**src/rtl/wb_pkg.sv**
```systemverilog
// Shared constants and types for the register-file write-port arbiter.
// Latency: n/a (declarations only).
// Backpressure: n/a (declarations only).
package wb_pkg;

  localparam int unsigned NUM_WB_SRC = 8;
  localparam int unsigned SRC_IDX_W  = 3;

  // Selector value that routes the mux's hardwired stack-pointer constant.
  localparam logic [3:0] SEL_SP_CONST = 4'b1000;

  // Architectural zero register: writes to it are dropped.
  localparam logic [4:0] REG_ZERO = 5'd0;

  typedef enum logic {
    INIT = 1'b0,
    RUN  = 1'b1
  } state_t;

  // A grant only produces a register-file write when it targets a real register.
  function automatic logic writes_reg(input logic [4:0] r);
    return r != REG_ZERO;
  endfunction

endpackage

```
**src/rtl/wb_port_arbiter_if.sv**
```systemverilog
// Write-back port bundle between the result sources / control unit and the arbiter.
// Latency: n/a (wires only).
// Backpressure: sources hold req until they see gnt; hold stalls all new grants.
//
// Signals:
//   req[7:0]            source i has a result pending
//   dest[39:0]          dest[5i+4:5i] = destination register of source i
//   hold                control-unit stall
//   gnt[7:0]            one-hot grant, one cycle per accepted request
//   mem_to_reg_sel[3:0] write-back mux selector (bit 3 = SP constant)
//   reg_write           register-file write enable
//   write_reg[4:0]      register-file write address
//   busy                arbiter has INIT pending or unmasked requests
// Modports: master = sources/control side, slave = arbiter side.
interface wb_port_arbiter_if;
  import wb_pkg::*;

  logic [NUM_WB_SRC-1:0]   req;
  logic [5*NUM_WB_SRC-1:0] dest;
  logic                    hold;
  logic [NUM_WB_SRC-1:0]   gnt;
  logic [3:0]              mem_to_reg_sel;
  logic                    reg_write;
  logic [4:0]              write_reg;
  logic                    busy;

  modport master (
    output req, dest, hold,
    input  gnt, mem_to_reg_sel, reg_write, write_reg, busy
  );

  modport slave (
    input  req, dest, hold,
    output gnt, mem_to_reg_sel, reg_write, write_reg, busy
  );

endinterface

```
**src/rtl/wb_rr_pick.sv**
```systemverilog
// Combinational 8-way picker: first set bit of cand searching upward from start, wrapping 7->0.
// Latency: zero (pure combinational).
// Backpressure: none; any=0 when cand is empty.
//
// Ports:
//   cand[7:0]    candidate requesters
//   start[2:0]   index searched first (tied to 0 for fixed priority)
//   any          at least one candidate present
//   win_oh[7:0]  one-hot winner
//   win_idx[2:0] binary winner
module wb_rr_pick
  import wb_pkg::*;
(
  input  logic [NUM_WB_SRC-1:0] cand,
  input  logic [SRC_IDX_W-1:0]  start,
  output logic                  any,
  output logic [NUM_WB_SRC-1:0] win_oh,
  output logic [SRC_IDX_W-1:0]  win_idx
);

  logic [SRC_IDX_W-1:0] idx;

  always_comb begin
    any     = 1'b0;
    win_oh  = '0;
    win_idx = '0;
    idx     = '0;
    for (int k = 0; k < NUM_WB_SRC; k++) begin
      // 3-bit add wraps naturally from 7 back to 0.
      idx = start + k[SRC_IDX_W-1:0];
      if (!any && cand[idx]) begin
        any         = 1'b1;
        win_idx     = idx;
        win_oh[idx] = 1'b1;
      end
    end
  end

endmodule

```
**src/rtl/wb_port_arbiter.sv**
```systemverilog
// Register-file write-port sequencer/arbiter: one SP-init write after reset, then one source grant per cycle.
// Latency: req sampled at edge N -> gnt/reg_write/sel/write_reg registered at edge N, write lands at N+1.
// Backpressure: hold or an empty candidate set idles the port; sources keep req high until granted.
//
// Ports:
//   clk    clock, all state on rising edge
//   reset  synchronous active-low reset
//   bus    wb_port_arbiter_if.slave (req/dest/hold in; gnt/sel/reg_write/write_reg/busy out)
// Parameter SP_REG: destination register of the post-reset stack-pointer write.
// Build option: define WB_RR_EN for round-robin; otherwise lowest index wins.
module wb_port_arbiter
  import wb_pkg::*;
#(
  parameter int unsigned SP_REG = 29
)
(
  input  logic              clk,
  input  logic              reset,
  wb_port_arbiter_if.slave  bus
);

  localparam logic [4:0] SP_REG_W = SP_REG[4:0];

  state_t                state;
  logic [NUM_WB_SRC-1:0] gnt_q;
  logic [3:0]            sel_q;
  logic                  rw_q;
  logic [4:0]            wr_q;

  logic [NUM_WB_SRC-1:0] cand;
  logic [SRC_IDX_W-1:0]  start;
  logic                  any;
  logic [NUM_WB_SRC-1:0] win_oh;
  logic [SRC_IDX_W-1:0]  win_idx;
  logic [4:0]            win_dest;
  logic [4:0]            dest_arr [NUM_WB_SRC];

  // The source granted this cycle still shows req high; mask it so it is not granted twice.
  assign cand = bus.req & ~gnt_q;

`ifdef WB_RR_EN
  logic [SRC_IDX_W-1:0] rr_ptr;
  assign start = rr_ptr;
`else
  assign start = '0;
`endif

  for (genvar g = 0; g < NUM_WB_SRC; g++) begin : g_dest
    assign dest_arr[g] = bus.dest[5*g +: 5];
  end

  assign win_dest = dest_arr[win_idx];

  wb_rr_pick u_pick (
    .cand    (cand),
    .start   (start),
    .any     (any),
    .win_oh  (win_oh),
    .win_idx (win_idx)
  );

  always_ff @(posedge clk) begin
    if (!reset) begin
      state <= INIT;
      gnt_q <= '0;
      sel_q <= '0;
      rw_q  <= 1'b0;
      wr_q  <= REG_ZERO;
`ifdef WB_RR_EN
      rr_ptr <= '0;
`endif
    end else begin
      case (state)
        INIT: begin
          // Requests are ignored here; this cycle belongs to the SP constant write.
          sel_q <= SEL_SP_CONST;
          wr_q  <= SP_REG_W;
          rw_q  <= 1'b1;
          gnt_q <= '0;
          state <= RUN;
        end
        RUN: begin
          if (bus.hold || !any) begin
            // Selector and address keep their last values on idle cycles.
            gnt_q <= '0;
            rw_q  <= 1'b0;
          end else begin
            gnt_q <= win_oh;
            sel_q <= {1'b0, win_idx};
            wr_q  <= win_dest;
            // A zero-register request is consumed without a write.
            rw_q  <= writes_reg(win_dest);
`ifdef WB_RR_EN
            rr_ptr <= win_idx + 3'd1;
`endif
          end
        end
        default: state <= INIT;
      endcase
    end
  end

  assign bus.gnt            = gnt_q;
  assign bus.mem_to_reg_sel = sel_q;
  assign bus.reg_write      = rw_q;
  assign bus.write_reg      = wr_q;
  assign bus.busy           = (state == INIT) || (|cand);

endmodule
```
**src/flat_wrapper.sv**
```systemverilog
// flat-port wrapper written by rule: the top's interface ports become plain ports
module wb_port_arbiter_flat import wb_pkg::*;
#(
  parameter int unsigned SP_REG = 29
)
  (clk, reset, bus_req, bus_dest, bus_hold, bus_gnt, bus_mem_to_reg_sel, bus_reg_write, bus_write_reg, bus_busy);
  wb_port_arbiter_if bus_i ();
  input  logic clk;
  input  logic reset;
  input wire logic [$bits(bus_i.req)-1:0] bus_req;
  input wire logic [$bits(bus_i.dest)-1:0] bus_dest;
  input wire logic [$bits(bus_i.hold)-1:0] bus_hold;
  output wire logic [$bits(bus_i.gnt)-1:0] bus_gnt;
  output wire logic [$bits(bus_i.mem_to_reg_sel)-1:0] bus_mem_to_reg_sel;
  output wire logic [$bits(bus_i.reg_write)-1:0] bus_reg_write;
  output wire logic [$bits(bus_i.write_reg)-1:0] bus_write_reg;
  output wire logic [$bits(bus_i.busy)-1:0] bus_busy;
  assign bus_i.req = bus_req;
  assign bus_i.dest = bus_dest;
  assign bus_i.hold = bus_hold;
  assign bus_gnt = bus_i.gnt;
  assign bus_mem_to_reg_sel = bus_i.mem_to_reg_sel;
  assign bus_reg_write = bus_i.reg_write;
  assign bus_write_reg = bus_i.write_reg;
  assign bus_busy = bus_i.busy;
  wb_port_arbiter #(.SP_REG(SP_REG)) u_core (.clk(clk), .reset(reset), .bus(bus_i));
endmodule
```
**config.mk**
```make
export PLATFORM = asap7
export DESIGN_NAME = wb_port_arbiter_flat
export DESIGN_NICKNAME = d
export VERILOG_FILES = /design/src/rtl/wb_pkg.sv /design/src/rtl/wb_port_arbiter_if.sv /design/src/rtl/wb_rr_pick.sv /design/src/rtl/wb_port_arbiter.sv /design/src/flat_wrapper.sv
export SDC_FILE = /design/constraint.sdc
export NUM_CORES = 1
export LEC_CHECK = 0
export ABC_AREA = 1
export BUFFER_PORTS_ARGS = -buffer_cell BUFx2_ASAP7_75t_R
export CAP_MARGIN = 10
export CORE_UTILIZATION = 51
export CORNER = TC
export DETAILED_ROUTE_END_ITERATION = 10
export PLACE_DENSITY = 0.93
export REMOVE_ABC_BUFFERS = 1
export SLEW_MARGIN = 20
export SYNTH_ARGS = -nofsm -noshare
export SYNTH_HDL_FRONTEND = slang
export SYNTH_SLANG_ARGS = --single-unit
```
**constraint.sdc**
```tcl
# times in ps, capacitances in fF
create_clock -name clk -period 380 [get_ports clk]
set_input_delay 76 -clock clk [delete_from_list [all_inputs] [get_ports clk]]
set_output_delay 76 -clock clk [all_outputs]
set_load 3 [all_outputs]
```
==> flow_summary.toml, run 1 <==
[floorplanning]
fp.dieW_um = 8.932
die_area_um2 = 79.78
num_rows = 25
die_h_um = 8.932
boundaryPins = 70
coreArea_um2 = 46.29
start_util = 0.5295

[finish]
n_antenna_cell = 0
final_util = 0.6661
area_growth_pct = 25.82
fillCellCount = 263
layout-drive-gt1-share = 0.3435
layout.nets = 346
largest_register_ffs = 8
layout_commonest_cell = "BUFx2"
final_cell_mix = "BUFx2, INVx1, AOI21x1"

[clock_network]
cts_root_buffer = "BUFx2"
cts_buffers = 3
clockBufferDepth = 2
cts.sinks = 19
hold_buffers = 0
cts-resized-gates = 0
post-cts-setup-buffers = 0
htree_num_levels = 1
cts_tree = "done"
path_clk_slew_ps = 31
clk_latency_ps = 46

[placed_design]
io_buffers = 69
gp_congestion = 0.4864
place_hpwl_um = 426.1

[worst_hold_path]
holdCritStartpoint = "reset"
whs_endpoint = "u_core.state"
hp-class = "in -> reg"
hold_path_depth = 1

[routing]
vias = 1917
wl_um = 476
vias_per_cell = 5.573
drc = 0
wirelength_m2_um = 155
m3WireLength_um = 232
wl_per_cell_um = 1.384
wl_m4_um = 58
ant_nets = 0
dr.pass1.iters = 2
drt_iter0_drc = 25

[critical_path]
reg2reg_setup_slack_ps = 39
critPathArrivalTime_ps = 268
worstSetupEndpointType = "output pin"
reg2reg_depth = 13
setup.worst_path.class = "reg -> out"
crit_required_ps = 304
path_max_fanout = 4
cp-start-kind = "register"
rr_endpoint = "u_core.bus.reg_write"
r2r_start = "u_core.bus.gnt[3]"

[sta]
fmax_mhz = 2904
rsz0062_at_grt = "false"
setup_viol = 0
drv_slew = 0
fin_skew_ps = 3.835
worst_pin_slew_ps = 74.97
finalCriticalPeriod_ps = 344.3
hold_viol_final = 0
slew_headroom = 0.7657
tns_ps = 0
period_share = 0.9062

[pwr]
powerDensity_nw_per_um2 = 4871
ir_worst_vdd_uv = 1315
p_total_uw = 150.2
leakagePower_nw = 23.79

[global_route]
grt_pass1_vias = 1997
grt_overflow = 0
grt_max_degree = 20
grt_usage = 0.08010
grt_pass1_wl_um = 819

[logic_synthesis]
synth_area_um2 = 24.51
syn_avg_cell_area_um2 = 0.1094
synth_ff_type = "DFFHQNx1"
yosys_warnings = 1
ys_ff_latch = 19
syn_inst = 224
synthArstFlopShare = 0
synth_cell_type_count = 26
synth-seq-area-share = 0.2261

[flow_run]
drv_cap = 0

[outcome]
outcome = "complete, no violations"
per-layer routing:
| metal | track usage | vias to the layer above | part of all wire |
|---|---|---|---|
| M1 | - | 831 | - |
| M2 | 0.1502 | 932 | 0.33 |
| M3 | 0.1696 | 116 | 0.49 |
| M4 | 0.04617 | 36 | 0.12 |
| M5 | 0.02308 | 2 | 0.059 |
| M6 | 0 | 0 | 0 |
| M7 | 0 | - | 0 |
worst max-delay path by stage:
stage	cells past startpoint	slack, ps	endpoint	start
CTS	7	35	bus_busy	u_core.bus.gnt[0]
floorplan	12	-62	u_core.bus.reg_write	bus_req[1]
finish	7	36	bus_busy	u_core.bus.gnt[0]
global route	12	21	u_core.bus.reg_write	u_core.bus.gnt[0]
global placement	13	13	u_core.bus.reg_write	bus_req[0]
detailed placement	13	11	u_core.bus.reg_write	bus_req[0]
worst max-delay path: stages (launching register included):
cell and delay [ps]:
DFFHQNx1 66, NAND2x2 19, NAND2x2 23, NOR2x1 25
NAND3x1 25, NOR2x1 23, NAND2x1 14, BUFx2 25
through the flow:
stage          worst slack [ps]  std cells  cell area [um2]  hold slack [ps]
2_1_floorplan            -62.29        216            23.50            58.61
4_1_cts                   34.88        344            30.84            38.25
3_5_place_dp              10.82        340            30.55            61.48
6_report                  35.65        344            30.84            38.97
3_3_place_gp              12.89        340            30.55            61.53
5_1_grt                   20.94        344            30.84            35.04
synthesized netlist by cell type, types with 2 or more instances:
cell type  number  area [um2]
AO32x1          3      0.3499
BUFx6f          5      0.7290
AND3x1          7      0.6124
AND2x2         11      0.9623
OAI21x1        22       2.566
NAND2x2         5      0.7290
INVx1          61       2.668
AOI21x1        28       3.266
AOI221x1        3      0.6124
NOR3x1          5      0.8019
AO21x1          3      0.2624
NAND3x1         2      0.3208
NOR2x1         25       2.187
NOR3x2          2      0.5832
NAND2x1        13       1.137
DFFHQNx1       19       5.540
power by group:
| part | switching [mW] | internal, mW | leakage (nW) | total, mW |
|---|---|---|---|---|
| combinational | 0.0349 | 0.0247 | 19.3 | 0.0596 |
| clock | 0.0172 | 0.0108 | 0.273 | 0.0280 |
| sequential | 0.00141 | 0.0612 | 4.24 | 0.0626 |
| total | 0.0536 | 0.0966 | 23.8 | 0.150 |
final cells by class:
class / instances / area [um2] / area share
clock buffers: 4 / 0.2916 / 0.009456
well taps: 50 / 1.458 / 0.04728
repair buffers: 74 / 5.584 / 0.1811
flip-flops and latches: 19 / 5.540 / 0.1797
multi-input cells: 134 / 15.16 / 0.4917
inverters: 63 / 2.799 / 0.09078
kinds of logic (layout without fill, tap and decap cells):
family                 count (synthesis)  in the layout  share of synthesized area
AND/OR/NAND/NOR                       72             72                     0.3147
buffers and inverters                 71            141                     0.1553
AO/OA/AOI/OAI                         62             62                     0.3040
flip-flops                            19             19                     0.2261
(Power assumes the default switching activity.)
==> run 2, diff against run 1 <==
--- a/config.mk
+++ b/config.mk
@@ -11,7 +11,7 @@
 export CORE_UTILIZATION = 51
 export CORNER = TC
 export DETAILED_ROUTE_END_ITERATION = 10
-export PLACE_DENSITY = 0.93
+export PLACE_DENSITY = 0.85
 export REMOVE_ABC_BUFFERS = 1
 export SLEW_MARGIN = 20
 export SYNTH_ARGS = -nofsm -noshare
==> flow_summary.toml, run 2 (synthesized netlist as in run 1, its figures left out) <==
[sta]
setup_viol = 0
tns_ps = 0
worst_pin_slew_ps = 76.80
rsz0062_at_grt = "false"
fin_skew_ps = 3.818
drv_slew = 0
slew_headroom = 0.7600
hold_viol_final = 0
finalCriticalPeriod_ps = 346.9
period_share = 0.9128
fmax_mhz = 2883

[clock_network]
clockBufferDepth = 2
cts_buffers = 3
cts.sinks = 19
cts_tree = "done"
cts_root_buffer = "BUFx2"
path_clk_slew_ps = 34
cts-resized-gates = 0
hold_buffers = 0
clk_latency_ps = 47
post-cts-setup-buffers = 0
htree_num_levels = 1

[critical_path]
reg2reg_setup_slack_ps = 38
endpoint = "bus_busy"
setup.worst_path.class = "reg -> out"
critPathArrivalTime_ps = 271
slowest_stage = "DFFHQNx1"
critical_path_cell_count = 7
path_buf_inv = 1
reg2reg_depth = 13
cp_top_family = "simple AND/OR/NAND/NOR gates"
crit_path_start = "u_core.bus.gnt[0]"
rr_endpoint = "u_core.bus.reg_write"
worstSetupEndpointType = "output pin"
crit_required_ps = 304
cp-start-kind = "register"
slowest_delay_ps = 67
path_max_fanout = 4
r2r_start = "u_core.bus.gnt[3]"
path_cells = "NAND2x2, NAND2x2, NOR2x1, NAND3x1, NOR2x1, NAND2x1, BUFx2"

[floorplanning]
die_area_um2 = 79.78
boundaryPins = 70
start_util = 0.5295
coreArea_um2 = 46.29
num_rows = 25
die_h_um = 8.932
fp.dieW_um = 8.932

[finish]
layout_commonest_cell = "BUFx2"
finish.cell_count_without_fillers = 344
layout.nets = 346
n_antenna_cell = 0
largest_register_ffs = 8
layout-drive-gt1-share = 0.3435
fillCellCount = 277
area_growth_pct = 26.06
final_cell_mix = "BUFx2, INVx1, AOI21x1"

[routing]
drt_iter0_drc = 24
vias = 1960
ant_nets = 0
wl_per_cell_um = 1.360
drc = 0
wl_um = 468
dr.pass1.iters = 2
vias_per_cell = 5.698

[placed_design]
io_buffers = 69
post-place-cells = 340
place_hpwl_um = 409
gp_congestion = 0.5037

[worst_hold_path]
hp-class = "in -> reg"

[global_route]
grt_overflow = 0
grt_pass1_vias = 1954
grt_pass1_wl_um = 790
grt_usage = 0.07629
grt_max_degree = 20

[outcome]
outcome = "complete, no violations"

[pwr]
leakagePower_nw = 23.92
ir_worst_vdd_uv = 1343
powerDensity_nw_per_um2 = 4918

[flow_run]
drv_cap = 0
run 2: stage by stage:
step	hold WS [ps]	utilization	cell area, um2	setup WS [ps]	power (mW)
2_1_floorplan	58.61	-	23.50	-62.29	0.1078
3_3_place_gp	62.26	0.6611	30.60	11.95	0.1245
3_5_place_dp	62.50	0.6611	30.60	9.986	0.1250
4_1_cts	36.40	0.6674	30.90	32.05	0.1524
5_1_grt	35.13	0.6674	30.90	21.35	0.1569
6_report	36.18	0.6674	30.90	33.12	0.1520
run 2: final cells by class:
type / count / area (um2) / share of cell area
Multi-Input combinational cell: 134 / 15.16 / 0.4908
Timing Repair Buffer: 74 / 5.642 / 0.1826
Sequential cell: 19 / 5.540 / 0.1793
Inverter: 63 / 2.799 / 0.09061
Tap cell: 50 / 1.458 / 0.04719
Clock buffer: 4 / 0.2916 / 0.009438
run 2: how the worst min path moves through the flow:
stage                                  startpoint                 endpoint  slack (ps)  depth (start not counted)
final                                       reset             u_core.state          36                          1
after global routing                        reset             u_core.state          35                          1
after CTS                                   reset             u_core.state          36                          1
after detailed placement  u_core.bus.write_reg[2]  u_core.bus.write_reg[2]          63                          1
after global placement    u_core.bus.write_reg[2]  u_core.bus.write_reg[2]          62                          1
after floorplan           u_core.bus.write_reg[0]  u_core.bus.write_reg[0]          59                          1
run 2: layer usage:
layer  vias to the layer above  GRT usage  wire (um)
M6                           0          0          0
M4                          35    0.04250         57
M5                           0    0.02637         29
M7                           -          0          0
M1                         831          -          -
M3                         115     0.1445        213
M2                         979     0.1603        167
run 2: power by group:
part | switching (mW) | internal [mW]
clock | 0.0189 | 0.0108
sequential | 0.00146 | 0.0611
combinational | 0.0348 | 0.0248
total | 0.0552 | 0.0967
